$ cat src/rtl/dice_roller_if.sv
// Signal bundle between a roll push-button source and the dice_roller core.
// The master drives the raw button; the slave (dice_roller) returns state and results.
interface dice_roller_if;
   logic       roll_in;
   logic       rolling;
   logic       roll_valid;
   logic [2:0] die1;
   logic [2:0] die2;
   logic [3:0] sum;

   modport master (
      output roll_in,
      input  rolling,
      input  roll_valid,
      input  die1,
      input  die2,
      input  sum
   );

   modport slave (
      input  roll_in,
      output rolling,
      output roll_valid,
      output die1,
      output die2,
      output sum
   );
endinterface

$ cat src/rtl/dice_roller.sv
// Two-dice roller: synchronized and debounced push-button, free-running die counters
// sampled when the button is released, result held until the next roll.
module dice_roller #(
   parameter int unsigned DEBOUNCE_CYCLES = 4
) (
   input logic          clock,
   input logic          reset,
   dice_roller_if.slave bus
);

   localparam int unsigned CntW = (DEBOUNCE_CYCLES > 2) ? $clog2(DEBOUNCE_CYCLES) : 1;
   localparam logic [CntW-1:0] CntMax = CntW'(DEBOUNCE_CYCLES - 1);

   typedef enum logic [1:0] {
      StIdle,
      StRolling,
      StReport
   } state_e;

   state_e          state_q, state_d;
   logic            sync1_q;
   logic            roll_s_q;
   logic            roll_db_q, roll_db_d;
   logic [CntW-1:0] cnt_q, cnt_d;
   logic [2:0]      die1c_q, die1c_d;
   logic [2:0]      die2c_q, die2c_d;
   logic [2:0]      die1_q, die2_q;
   logic [3:0]      sum_q;
   logic            latch;

   always_ff @(posedge clock or negedge reset) begin
      if (!reset) begin
         sync1_q  <= 1'b0;
         roll_s_q <= 1'b0;
      end else begin
         sync1_q  <= bus.roll_in;
         roll_s_q <= sync1_q;
      end
   end

   // Accept a new level only after DEBOUNCE_CYCLES consecutive disagreeing samples.
   always_comb begin
      roll_db_d = roll_db_q;
      cnt_d     = '0;
      if (roll_s_q != roll_db_q) begin
         if (cnt_q == CntMax) begin
            roll_db_d = roll_s_q;
         end else begin
            cnt_d = cnt_q + CntW'(1);
         end
      end
   end

   always_ff @(posedge clock or negedge reset) begin
      if (!reset) begin
         roll_db_q <= 1'b0;
         cnt_q     <= '0;
      end else begin
         roll_db_q <= roll_db_d;
         cnt_q     <= cnt_d;
      end
   end

   // die2c ticks once per full die1c revolution, giving 36 distinct pairs.
   always_comb begin
      die1c_d = (die1c_q == 3'd6) ? 3'd1 : die1c_q + 3'd1;
      die2c_d = die2c_q;
      if (die1c_q == 3'd6) begin
         die2c_d = (die2c_q == 3'd6) ? 3'd1 : die2c_q + 3'd1;
      end
   end

   always_ff @(posedge clock or negedge reset) begin
      if (!reset) begin
         die1c_q <= 3'd1;
         die2c_q <= 3'd1;
      end else begin
         die1c_q <= die1c_d;
         die2c_q <= die2c_d;
      end
   end

   always_comb begin
      state_d = state_q;
      latch   = 1'b0;
      unique case (state_q)
         StIdle: begin
            if (roll_db_q) state_d = StRolling;
         end
         StRolling: begin
            if (!roll_db_q) begin
               state_d = StReport;
               latch   = 1'b1;
            end
         end
         StReport: state_d = StIdle;
         default:  state_d = StIdle;
      endcase
   end

   always_ff @(posedge clock or negedge reset) begin
      if (!reset) begin
         state_q <= StIdle;
      end else begin
         state_q <= state_d;
      end
   end

   always_ff @(posedge clock or negedge reset) begin
      if (!reset) begin
         die1_q <= 3'd0;
         die2_q <= 3'd0;
         sum_q  <= 4'd0;
      end else if (latch) begin
         die1_q <= die1c_q;
         die2_q <= die2c_q;
         sum_q  <= {1'b0, die1c_q} + {1'b0, die2c_q};
      end
   end

   assign bus.rolling    = (state_q == StRolling);
   assign bus.roll_valid = (state_q == StReport);
   assign bus.die1       = die1_q;
   assign bus.die2       = die2_q;
   assign bus.sum        = sum_q;

   a_die_range: assert property (@(posedge clock) disable iff (!reset)
      (die1c_q inside {[3'd1:3'd6]}) && (die2c_q inside {[3'd1:3'd6]}));

   a_valid_pulse: assert property (@(posedge clock) disable iff (!reset)
      bus.roll_valid |=> !bus.roll_valid);

endmodule

$ cat src/flat_wrapper.sv
// flat-port wrapper written by rule: the top's interface ports become plain ports
module dice_roller_flat 
#(
   parameter int unsigned DEBOUNCE_CYCLES = 4
)
  (clock, reset, bus_roll_in, bus_rolling, bus_roll_valid, bus_die1, bus_die2, bus_sum);
  dice_roller_if bus_i ();
  input logic clock;
  input logic reset;
  input wire logic [$bits(bus_i.roll_in)-1:0] bus_roll_in;
  output wire logic [$bits(bus_i.rolling)-1:0] bus_rolling;
  output wire logic [$bits(bus_i.roll_valid)-1:0] bus_roll_valid;
  output wire logic [$bits(bus_i.die1)-1:0] bus_die1;
  output wire logic [$bits(bus_i.die2)-1:0] bus_die2;
  output wire logic [$bits(bus_i.sum)-1:0] bus_sum;
  assign bus_i.roll_in = bus_roll_in;
  assign bus_rolling = bus_i.rolling;
  assign bus_roll_valid = bus_i.roll_valid;
  assign bus_die1 = bus_i.die1;
  assign bus_die2 = bus_i.die2;
  assign bus_sum = bus_i.sum;
  dice_roller #(.DEBOUNCE_CYCLES(DEBOUNCE_CYCLES)) u_core (.clock(clock), .reset(reset), .bus(bus_i));
endmodule
$ cat config.mk
export PLATFORM = ihp-sg13g2
export DESIGN_NAME = dice_roller_flat
export DESIGN_NICKNAME = d
export VERILOG_FILES = /design/src/rtl/dice_roller_if.sv /design/src/rtl/dice_roller.sv /design/src/flat_wrapper.sv
export SDC_FILE = /design/constraint.sdc
export NUM_CORES = 1
export LEC_CHECK = 0
export ABC_AREA = 1
export BUFFER_PORTS_ARGS = -buffer_cell sg13g2_buf_2
export CAP_MARGIN = 20
export CORE_MARGIN = 20
export CORE_UTILIZATION = 40
export DETAILED_ROUTE_END_ITERATION = 8
export PLACE_DENSITY_LB_ADDON = 0.25
export REMOVE_ABC_BUFFERS = 1
export SLEW_MARGIN = 0
export SYNTH_ARGS = -nofsm -noshare
export SYNTH_HDL_FRONTEND = slang
export SYNTH_SLANG_ARGS = --single-unit
$ cat constraint.sdc
create_clock -name clock -period 0.8 [get_ports clock]
set_input_delay 0.12 -clock clock [delete_from_list [all_inputs] [get_ports clock]]
set_output_delay 0.12 -clock clock [all_outputs]
set_load 0.03 [all_outputs]
==> key figures, run 1 <==
Timing
  • Min Clock Period, post-route: 0.757 ns
  • Share of the cycle needed by the critical path after routing: 0.946
  • Slew Viols, Final: 0
  • Relative slew slack: 0.941
  • Final hold viol count: 0
  • Final setup TNS: 0 ns
  • Slew @ Worst Pin: 0.148 ns
  • Unrepaired setup endpoints after global routing: true
  • Worst clock skew: 0.00644 ns
  • Final setup violation count: 0
  • Max-fanout violation count: 0
  • FMAX: 1320 MHz

Route
  • Drt wl/cell: 20.5 um
  • Final ANT Viol Nets: 0
  • Vias per inst: 5.36
  • Metal4 WL: 30 um
  • Metal2 Wirelength: 1.54 mm
  • Highest metal used: Metal4
  • DRT iter0 DRCs: 50
  • Metal3 Wirelength: 1.14 mm
  • DR DRC count: 0
  • Routed via count: 708
  • Final Routed Wirelength: 2.71 mm
  • Drt pass-1 iters: 4

Setup path
  • CP arrival: 0.84 ns
  • Worst path bufs/invs: 1
  • Required @ worst endpoint: 0.88 ns
  • CP cell instances: nor2b_2 > nand2_2 > buf_2 > nor2b_1 > a22oi_1
  • CP peak stage delay: 0.20 ns
  • Startpoint Class: register
  • WS Path Type: register to register
  • CP Capture Type: register
  • Crit-path max FO: 5
  • Critical-path top delay cell: dfrbpq_1
  • CP delay by family, top: simple AND/OR/NAND/NOR gates

Synth
  • Post-synthesis simple-gate area fraction: 0.189
  • Post-Syn Instances: 99
  • Synth cell types: 16
  • Ys Warns: 1
  • Post-synthesis share of cell area spent on xor and xnor gates: 0.0249
  • Multiplexer share of the synthesized area: 0
  • Mean Syn Cell Area: 17.6 um^2
  • Synth top cells by count: dfrbpq_1, nand2_1, inv_1, nor2_1, o21ai_1
  • Post-synthesis compound-gate area fraction: 0.0904
  • Yosys top cell by area: dfrbpq_1
  • Predominant post-synthesis flop cell: dfrbpq_1
  • Post-synth top area share: 0.646
  • Post-Syn Area: 1750 um^2
  • Largest cells by area after synthesis: dfrbpq_1, nand2_1, nor2_1
  • Largest family of logic cells by synthesized area: simple AND/OR/NAND/NOR gates
  • Register area share after synthesis: 0.646
  • #FFs+latches synth: 23

Power
  • Internal: 2.51 mW
  • Pleak: 127 nW
  • Reg power frac: 0.622
  • NetSw: 933 uW
  • Worst IR Drop VDD: 21800 uV
  • Net Sw Frac: 0.271
  • Clock network power share: 0.104
  • Pwr dens: 1680 nW/um^2
  • Combinational power share: 0.274

CTS
  • Root buffer cell: buf_2
  • Clock latency on the worst-skew pair: 0.19 ns
  • Clock buffer depth: 2
  • CTS tree: built
  • # H-tree levels: 2
  • Worst-path clk slew: 0.07 ns
  • CTS sink count: 23
  • CTS Buf Count: 5

GRT
  • Largest net degree at the start of global routing: 9
  • Total GRT Usage: 0.0385
  • Global-route wire length before repair: 4.51 mm
  • Initial antenna violation count: 0
  • Total global routing overflow: 0
  • Vias in the first global route: 754

Job
  • Maximum Capacitance Violations: 0

Placed design
  • I/O Buffers: 14
  • RePlAce Congestion: 0.453
  • Dpl cells: 122
  • DP Wirelength: 2.06 mm

Final layout
  • Non-Filler Instances: 132
  • Fill count: 239
  • Final #Nets: 136
  • Area grow syn2layout: 17.4%
  • Antenna cells: 0
  • Share of cells above drive strength 1: 0.258

Die
  • Die Y: 106 um
  • Chip width: 106 um
  • Tapcell count: 0
  • Top-level I/O count: 15
  • Die area: 11200 um^2
  • Num rows: 16
  • Core area: 3980 um^2
  • Starting Density: 0.439

Status
  • Outcome: finished, final reports clean

Worst hold path
  • Hold crit path type: input port to asynchronous set/reset pin
registers in the layout (all words and copies together) (netlist names):
signal / cells
u_core.bus.die1: 3
u_core.roll_s_q: 1
u_core.die1c_q: 3
u_core.bus.die2: 3
u_core.sync1_q: 1
u_core.bus.sum: 4
u_core.state_q: 2
u_core.die2c_q: 3
u_core.roll_db_q: 1
u_core.cnt_q: 2
cell type report:
cell class                      instances  area [um^2]  share of cell area
Clock buffer                            5         45.4              0.0221
Timing Repair Buffer                   28          252               0.123
Sequential cell                        23         1130               0.554
Multi-Input combinational cell         62          537               0.262
Inverter                               13         74.4              0.0363
Clock inverter                          1         5.44             0.00266
path summary, 6_finish.rpt:
| check | startpoint | to | slack, ns | cells after the start |
|---|---|---|---|---|
| min in group clock | u_core.sync1_q | u_core.roll_s_q | 0.20 | 0 |
| max | u_core.state_q[0] | u_core.bus.sum[3] | 0.04 | 5 |
| min reg2reg | u_core.sync1_q | u_core.roll_s_q | 0.20 | 0 |
| min | reset | u_core.die2c_q[2] | 0.16 | 1 |
| max reg2reg | u_core.state_q[0] | u_core.bus.sum[3] | 0.04 | 5 |
| max in group asynchronous | reset | u_core.bus.die2[0] | 0.44 | 2 |
per-stage QoR:
step	utilization	total power, mW	hold slack (ns)	area [um^2]	setup WS, ns
2_1_floorplan	-	2.71	0.152	1730	-0.0720
3_3_place_gp	0.487	3.06	0.184	1940	0.0615
3_5_place_dp	0.487	3.09	0.184	1940	0.0135
4_1_cts	0.508	3.47	0.155	2020	0.00576
5_1_grt	0.515	3.64	0.136	2050	-0.0352
6_report	0.515	3.45	0.157	2050	0.0431
layer usage:
layer   GRT usage  vias to the layer above
Metal5          0                        -
Metal1          -                      397
Metal4          0                        0
Metal2      0.105                      302
Metal3     0.0556                        9
cells by family after synthesis:
group                  Yosys count
AO/OA/AOI/OAI                   17
XOR/XNOR                         3
buffers and inverters           14
flip-flops                      23
AND/OR/NAND/NOR                 42
power by group through the flow:
stage	Combinational [mW]	Clock, mW	Sequential, mW
4_1_cts	0.950	0.372	2.15
2_1_floorplan	0.355	0	2.35
3_3_place_gp	0.901	0	2.16
3_5_place_dp	0.917	0	2.17
5_1_grt	1.05	0.423	2.17
6_report	0.944	0.358	2.14
worst register-to-register path, stage by stage (launching register included):
cell and delay, ns:
dfrbpq_1 0.20, nor2b_2 0.12, nand2_2 0.10, buf_2 0.11, nor2b_1 0.06, a22oi_1 0.07
placed cells by master, fill, tap and decap left out, types with 3 or more instances in the layout:
master	n
a21oi_1	6
xnor2_1	3
dfrbpq_1	19
buf_1	8
buf_2	23
dfrbpq_2	4
nand2_1	23
inv_1	12
o21ai_1	8
nor2_1	10
what timing repair did:
item | 4_1_cts | 5_1_grt
hold endpoints to repair | 1 | 0
resized for setup | 0 | 7
setup endpoints to repair | 2 | 12
cloned | 0 | 0
hold buffers | 1 | 0
pin swaps | 1 | 3
setup buffers | 2 | 1
Note: power is estimated with default switching activity, not from simulation.
==> inputs of run 2 (changes only) <==
- CORE_UTILIZATION: 40 -> 45
- SKIP_CTS_REPAIR_TIMING: default -> 1
==> key figures, run 2 (same netlist as run 1, synthesis figures left out) <==
Status
  • Failing checks: setup timing
  • Outcome: finished with violations

Timing
  • Final setup TNS: -0.00125 ns (-0.00125 ns)
  • Unrepaired setup endpoints after global routing: true
  • Slew Viols, Final: 0 (unchanged)
  • Relative slew slack: 0.943 (+0.00216)
  • Share of the cycle needed by the critical path after routing: 1.00 (+0.0555)
  • FMAX: 1250 MHz (-5.5%)
  • Final hold viol count: 0 (unchanged)
  • Final setup violation count: 1 (+1)
  • Slew @ Worst Pin: 0.143 ns (-0.00543 ns)
  • Worst clock skew: 0.0115 ns (+0.00507 ns)
  • Max-fanout violation count: 0 (unchanged)
  • Post-route setup slack: -0.00125 ns (-0.0444 ns)
  • Min Clock Period, post-route: 0.801 ns (+0.0444 ns)
  • Worst Hold Slack: 0.150 ns (-0.00761 ns)

GRT
  • Total GRT Usage: 0.0403 (+0.00182)
  • Total global routing overflow: 0 (unchanged)
  • Initial antenna violation count: 0 (unchanged)
  • Vias in the first global route: 790 (+4.8%)
  • Largest net degree at the start of global routing: 9 (unchanged)
  • Global-route wire length before repair: 4.59 mm (+1.8%)

Worst hold path
  • Hold crit path type: input port to asynchronous set/reset pin

Power
  • Pleak: 99.2 nW (-22%)
  • Worst IR Drop VDD: 4700 uV (-78%)
  • Pwr dens: 1700 nW/um^2 (+1.2%)

Final layout
  • Util after Layout: 0.600 (+0.0849)
  • Most frequent cells in the layout: nand2_1, buf_2, dfrbpq_1
  • Flip-flop count of the largest register after layout: 4 (unchanged)
  • Fill count: 192 (-20%)
  • Area grow syn2layout: 20.7%
  • Final #Nets: 139 (+2.2%)
  • Non-Filler Instances: 135 (+2.3%)
  • Antenna cells: 0 (unchanged)
  • Share of cells above drive strength 1: 0.267 (+0.00909)

Die
  • Starting Density: 0.497 (+0.0583)
  • Chip width: 102 um (-3.6%)
  • Top-level I/O count: 15 (unchanged)
  • Die Y: 102 um (-3.6%)
  • Die area: 10500 um^2 (-7.0%)
  • Core area: 3510 um^2 (-12%)
  • Num rows: 15 (-1)
  • Tapcell count: 0 (unchanged)

Route
  • Drt pass-1 iters: 4 (unchanged)
  • DR DRC count: 0 (unchanged)
  • Drt wl/cell: 20.9 um (+1.9%)
  • Final Routed Wirelength: 2.82 mm (+4.2%)
  • Final ANT Viol Nets: 0 (unchanged)
  • DRT iter0 DRCs: 48 (-4.0%)
  • Vias per inst: 5.67 (+5.6%)
  • Routed via count: 765 (+8.1%)

Setup path
  • Internal reg-to-reg setup slack: -0.001 ns (-0.04 ns)
  • Crit-path max FO: 7 (+2)
  • Required @ worst endpoint: 0.88 ns (about the same)
  • Critical-path top delay cell: dfrbpq_1
  • CP Capture Type: register
  • CP peak stage delay: 0.20 ns (about the same)
  • CP arrival: 0.88 ns (+0.04 ns)
  • Startpoint Class: register
  • CP cell instances: nor2b_2 > nand2_2 > buf_8 > inv_8 > nand3_1 > nand2_1
  • WS Path Type: register to register

Placed design
  • Post-Place Setup Slack: 0.00405 ns (-0.00941 ns)
  • RePlAce Congestion: 0.486 (+7.3%)
  • DP Wirelength: 2.09 mm (+1.5%)
  • Dpl cells: 122 (unchanged)
  • I/O Buffers: 14 (unchanged)

CTS
  • # H-tree levels: 2 (unchanged)
  • CTS tree: built
  • CTS sink count: 23 (unchanged)
  • Root buffer cell: buf_2
  • Clock buffer depth: 2 (unchanged)
  • CTS Buf Count: 5 (unchanged)
  • Clock latency on the worst-skew pair: 0.21 ns (+0.02 ns)
  • Worst-path clk slew: 0.07 ns (about the same)

Job
  • Maximum Capacitance Violations: 0 (unchanged)
[run 2: layer usage]
metal	wire length, um	GRT usage
Metal2	1570	0.102
Metal3	1200	0.0643
Metal4	61	0
Metal5	0	0
[run 2: layout make-up]
cell class                      instances  area [um^2]  area share
Sequential cell                        23         1130       0.537
Multi-Input combinational cell         62          535       0.254
Clock inverter                          1         5.44     0.00258
Clock buffer                            5         45.4      0.0215
Timing Repair Buffer                   31          299       0.142
Inverter                               13         88.9      0.0422
[run 2: per-stage QoR]
stage	power, mW	cell area [um^2]
6_report	3.59	2110
5_1_grt	3.77	2110
4_1_cts	3.42	1980
3_5_place_dp	3.08	1930
3_3_place_gp	3.05	1930
2_1_floorplan	2.71	1730
[run 2: report_power, final]
| group | internal, mW | total [mW] | switching (mW) |
|---|---|---|---|
| Clock | 0.129 | 0.370 | 0.240 |
| Combinational | 0.466 | 1.08 | 0.616 |
| Sequential | 2.02 | 2.13 | 0.114 |
| Total | 2.62 | 3.59 | 0.971 |
[run 2: path summary, 6_finish.rpt]
| path | start | end | cells past startpoint |
|---|---|---|---|
| worst max-delay path | u_core.state_q[0] | u_core.bus.sum[2] | 6 |
| max in group asynchronous | reset | u_core.bus.die1[1] | 2 |
| worst min-delay path | reset | u_core.die1c_q[2] | 1 |
| worst max register to register | u_core.state_q[0] | u_core.bus.sum[2] | 6 |
| min in group clock | u_core.sync1_q | u_core.roll_s_q | 0 |
| worst min register to register | u_core.sync1_q | u_core.roll_s_q | 0 |
[run 2: critical path: cells and delay by family (launching register included)]
family	cells	cell delay (ns)
flip-flops	1	0.20
AND/OR/NAND/NOR	4	0.35
buffers and inverters	2	0.13
==> inputs of run 3 (changes only) <==
- BUFFER_PORTS_ARGS: -buffer_cell sg13g2_buf_2 -> -buffer_cell sg13g2_buf_1
- RECOVER_POWER: default -> 100
==> key figures, run 3 (same netlist as run 1, synthesis figures left out) <==
Status
  • Outcome: finished, final reports clean

CTS
  • CTS tree: built
  • Root buffer cell: buf_2
  • CTS Buf Count: 5 (unchanged)
  • CTS sink count: 23 (unchanged)
  • Worst-path clk slew: 0.06 ns (about the same)
  • # H-tree levels: 2 (unchanged)
  • Clock latency on the worst-skew pair: 0.20 ns (about the same)
  • Clock buffer depth: 2 (unchanged)

GRT
  • Largest net degree at the start of global routing: 9 (unchanged)
  • Initial antenna violation count: 0 (unchanged)
  • Vias in the first global route: 760 (-3.8%)
  • Total global routing overflow: 0 (unchanged)
  • Global-route wire length before repair: 4.20 mm (-8.5%)
  • Total GRT Usage: 0.0374 (-0.00286)

Timing
  • Post-route setup slack: 0.0416 ns (+0.0429 ns)
  • Final setup violation count: 0 (-1)
  • Share of the cycle needed by the critical path after routing: 0.948 (-0.0536)
  • Worst clock skew: 0.00362 ns (-0.00789 ns)
  • Final setup TNS: 0 ns (+0.00125 ns)
  • Min Clock Period, post-route: 0.758 ns (-0.0429 ns)
  • Slew @ Worst Pin: 0.222 ns (+0.0792 ns)
  • Slew Viols, Final: 0 (unchanged)
  • Max-fanout violation count: 0 (unchanged)
  • FMAX: 1320 MHz (+5.7%)
  • Unrepaired setup endpoints after global routing: true
  • Relative slew slack: 0.911 (-0.0316)
  • Final hold viol count: 0 (unchanged)

Setup path
  • Critical-path top delay cell: dfrbpq_2
  • Worst path bufs/invs: 1 (-1)
  • WS Path Type: register to register
  • CP Capture Type: register
  • Crit-path max FO: 6 (-1)
  • CP delay by family, top: simple AND/OR/NAND/NOR gates
  • CP peak stage delay: 0.20 ns (about the same)
  • Worst path depth: 5 (-1)
  • Required @ worst endpoint: 0.88 ns (about the same)
  • CP cell instances: nor2b_2 > nand2_2 > buf_8 > nor2b_1 > a22oi_1
  • CP arrival: 0.84 ns (-0.04 ns)
  • FF-to-FF path depth: 5 (-1)
  • Startpoint Class: register

Die
  • Die Y: 102 um (unchanged)
  • Tapcell count: 0 (unchanged)
  • Starting Density: 0.497 (unchanged)
  • Num rows: 15 (unchanged)
  • Top-level I/O count: 15 (unchanged)
  • Chip width: 102 um (unchanged)
  • Die area: 10500 um^2 (unchanged)
  • Core area: 3510 um^2 (unchanged)

Final layout
  • Most frequent cells in the layout: buf_1, nand2_1, dfrbpq_1
  • Area grow syn2layout: 18.6%
  • Fin area: 2070 um^2 (-1.7%)
  • Antenna cells: 0 (unchanged)
  • Multi-input logic area: 544 um^2 (+1.7%)
  • Share of cells above drive strength 1: 0.172 (-0.0950)
  • Most common cell after layout, fill and taps aside: buf_1
  • FF+latch area: 1140 um^2 (+0.32%)
  • Fill count: 196 (+2.1%)
  • Flip-flop count of the largest register after layout: 4 (unchanged)
  • Final #Nets: 138 (-0.72%)

Power
  • Pleak: 98.4 nW (-0.80%)
  • Pwr Total: 3.44 mW (-4.0%)
  • Worst IR Drop VDD: 5770 uV (+23%)
  • Pwr dens: 1660 nW/um^2 (-2.3%)

Placed design
  • DP Wirelength: 1.99 mm (-4.8%)
  • RePlAce Congestion: 0.473 (-2.8%)
  • Post-DP Area: 1950 um^2 (+0.75%)
  • Post-Place Setup Slack: 0.0345 ns (+0.0305 ns)
  • I/O Buffers: 14 (unchanged)

Route
  • Routed via count: 725 (-5.2%)
  • Final Routed Wirelength: 2.62 mm (-7.2%)
  • Final ANT Viol Nets: 0 (unchanged)
  • DR DRC count: 0 (unchanged)
  • DRT iter0 DRCs: 40 (-17%)
  • Drt wl/cell: 19.6 um (-6.5%)
  • Vias per inst: 5.41 (-4.5%)
  • Drt pass-1 iters: 3 (-1)

Job
  • Maximum Capacitance Violations: 0 (unchanged)

Worst hold path
  • Hold crit path type: input port to asynchronous set/reset pin
==> run 3: cell types whose count changed in the layout (fill, tap and decap cells not counted), moves of 2 or more <==
cell	before	now
dfrbpq_2	3	5
inv_1	10	12
buf_1	10	24
buf_2	23	8
dfrbpq_1	20	18
==> run 3: area by class of cell <==
class	instances	share of cell area
clock buffer	5	0.0219
clock inverter	1	0.00263
inverter	13	0.0359
multi-input combinational	62	0.263
sequential	23	0.549
timing repair buffer	30	0.128
==> run 3: stage by stage <==
step           utilization  cells  hold slack [ns]
2_1_floorplan            -     98            0.152
3_3_place_gp         0.555    123            0.184
3_5_place_dp         0.555    123            0.191
4_1_cts              0.570    129          -0.0174
5_1_grt              0.590    134            0.185
6_report             0.590    134            0.191
==> run 3: worst reg2reg max path, delay by kind of cell, from the launching register on <==
kind / cells / stage delay (ns)
AND/OR/NAND/NOR: 3 / 0.28
buffers and inverters: 1 / 0.11
flip-flops: 1 / 0.20
AO/OA/AOI/OAI: 1 / 0.05
==> run 3: where the power goes <==
part	internal [mW]	total, mW	switching, mW
registers	2.03	2.14	0.115
clock network	0.129	0.356	0.227
logic	0.359	0.946	0.587
total	2.51	3.44	0.930
==> run 3: worst paths after layout <==
kind	start	to	slack (ns)
worst max-delay path	u_core.state_q[0]	u_core.bus.sum[3]	0.04
worst min-delay path	reset	u_core.die2c_q[1]	0.19
worst max register to register	u_core.state_q[0]	u_core.bus.sum[3]	0.04
worst min register to register	u_core.sync1_q	u_core.roll_s_q	0.21
max in group asynchronous	reset	u_core.bus.die1[0]	0.16
min in group clock	u_core.sync1_q	u_core.roll_s_q	0.21
==> run 3: routing by layer <==
layer / wire [um] / global-route usage / vias to the layer above
Metal5: 0 / 0 / -
Metal4: 9 / 0 / 0
Metal3: 1180 / 0.0612 / 2
Metal2: 1430 / 0.0925 / 323
Metal1: - / - / 400
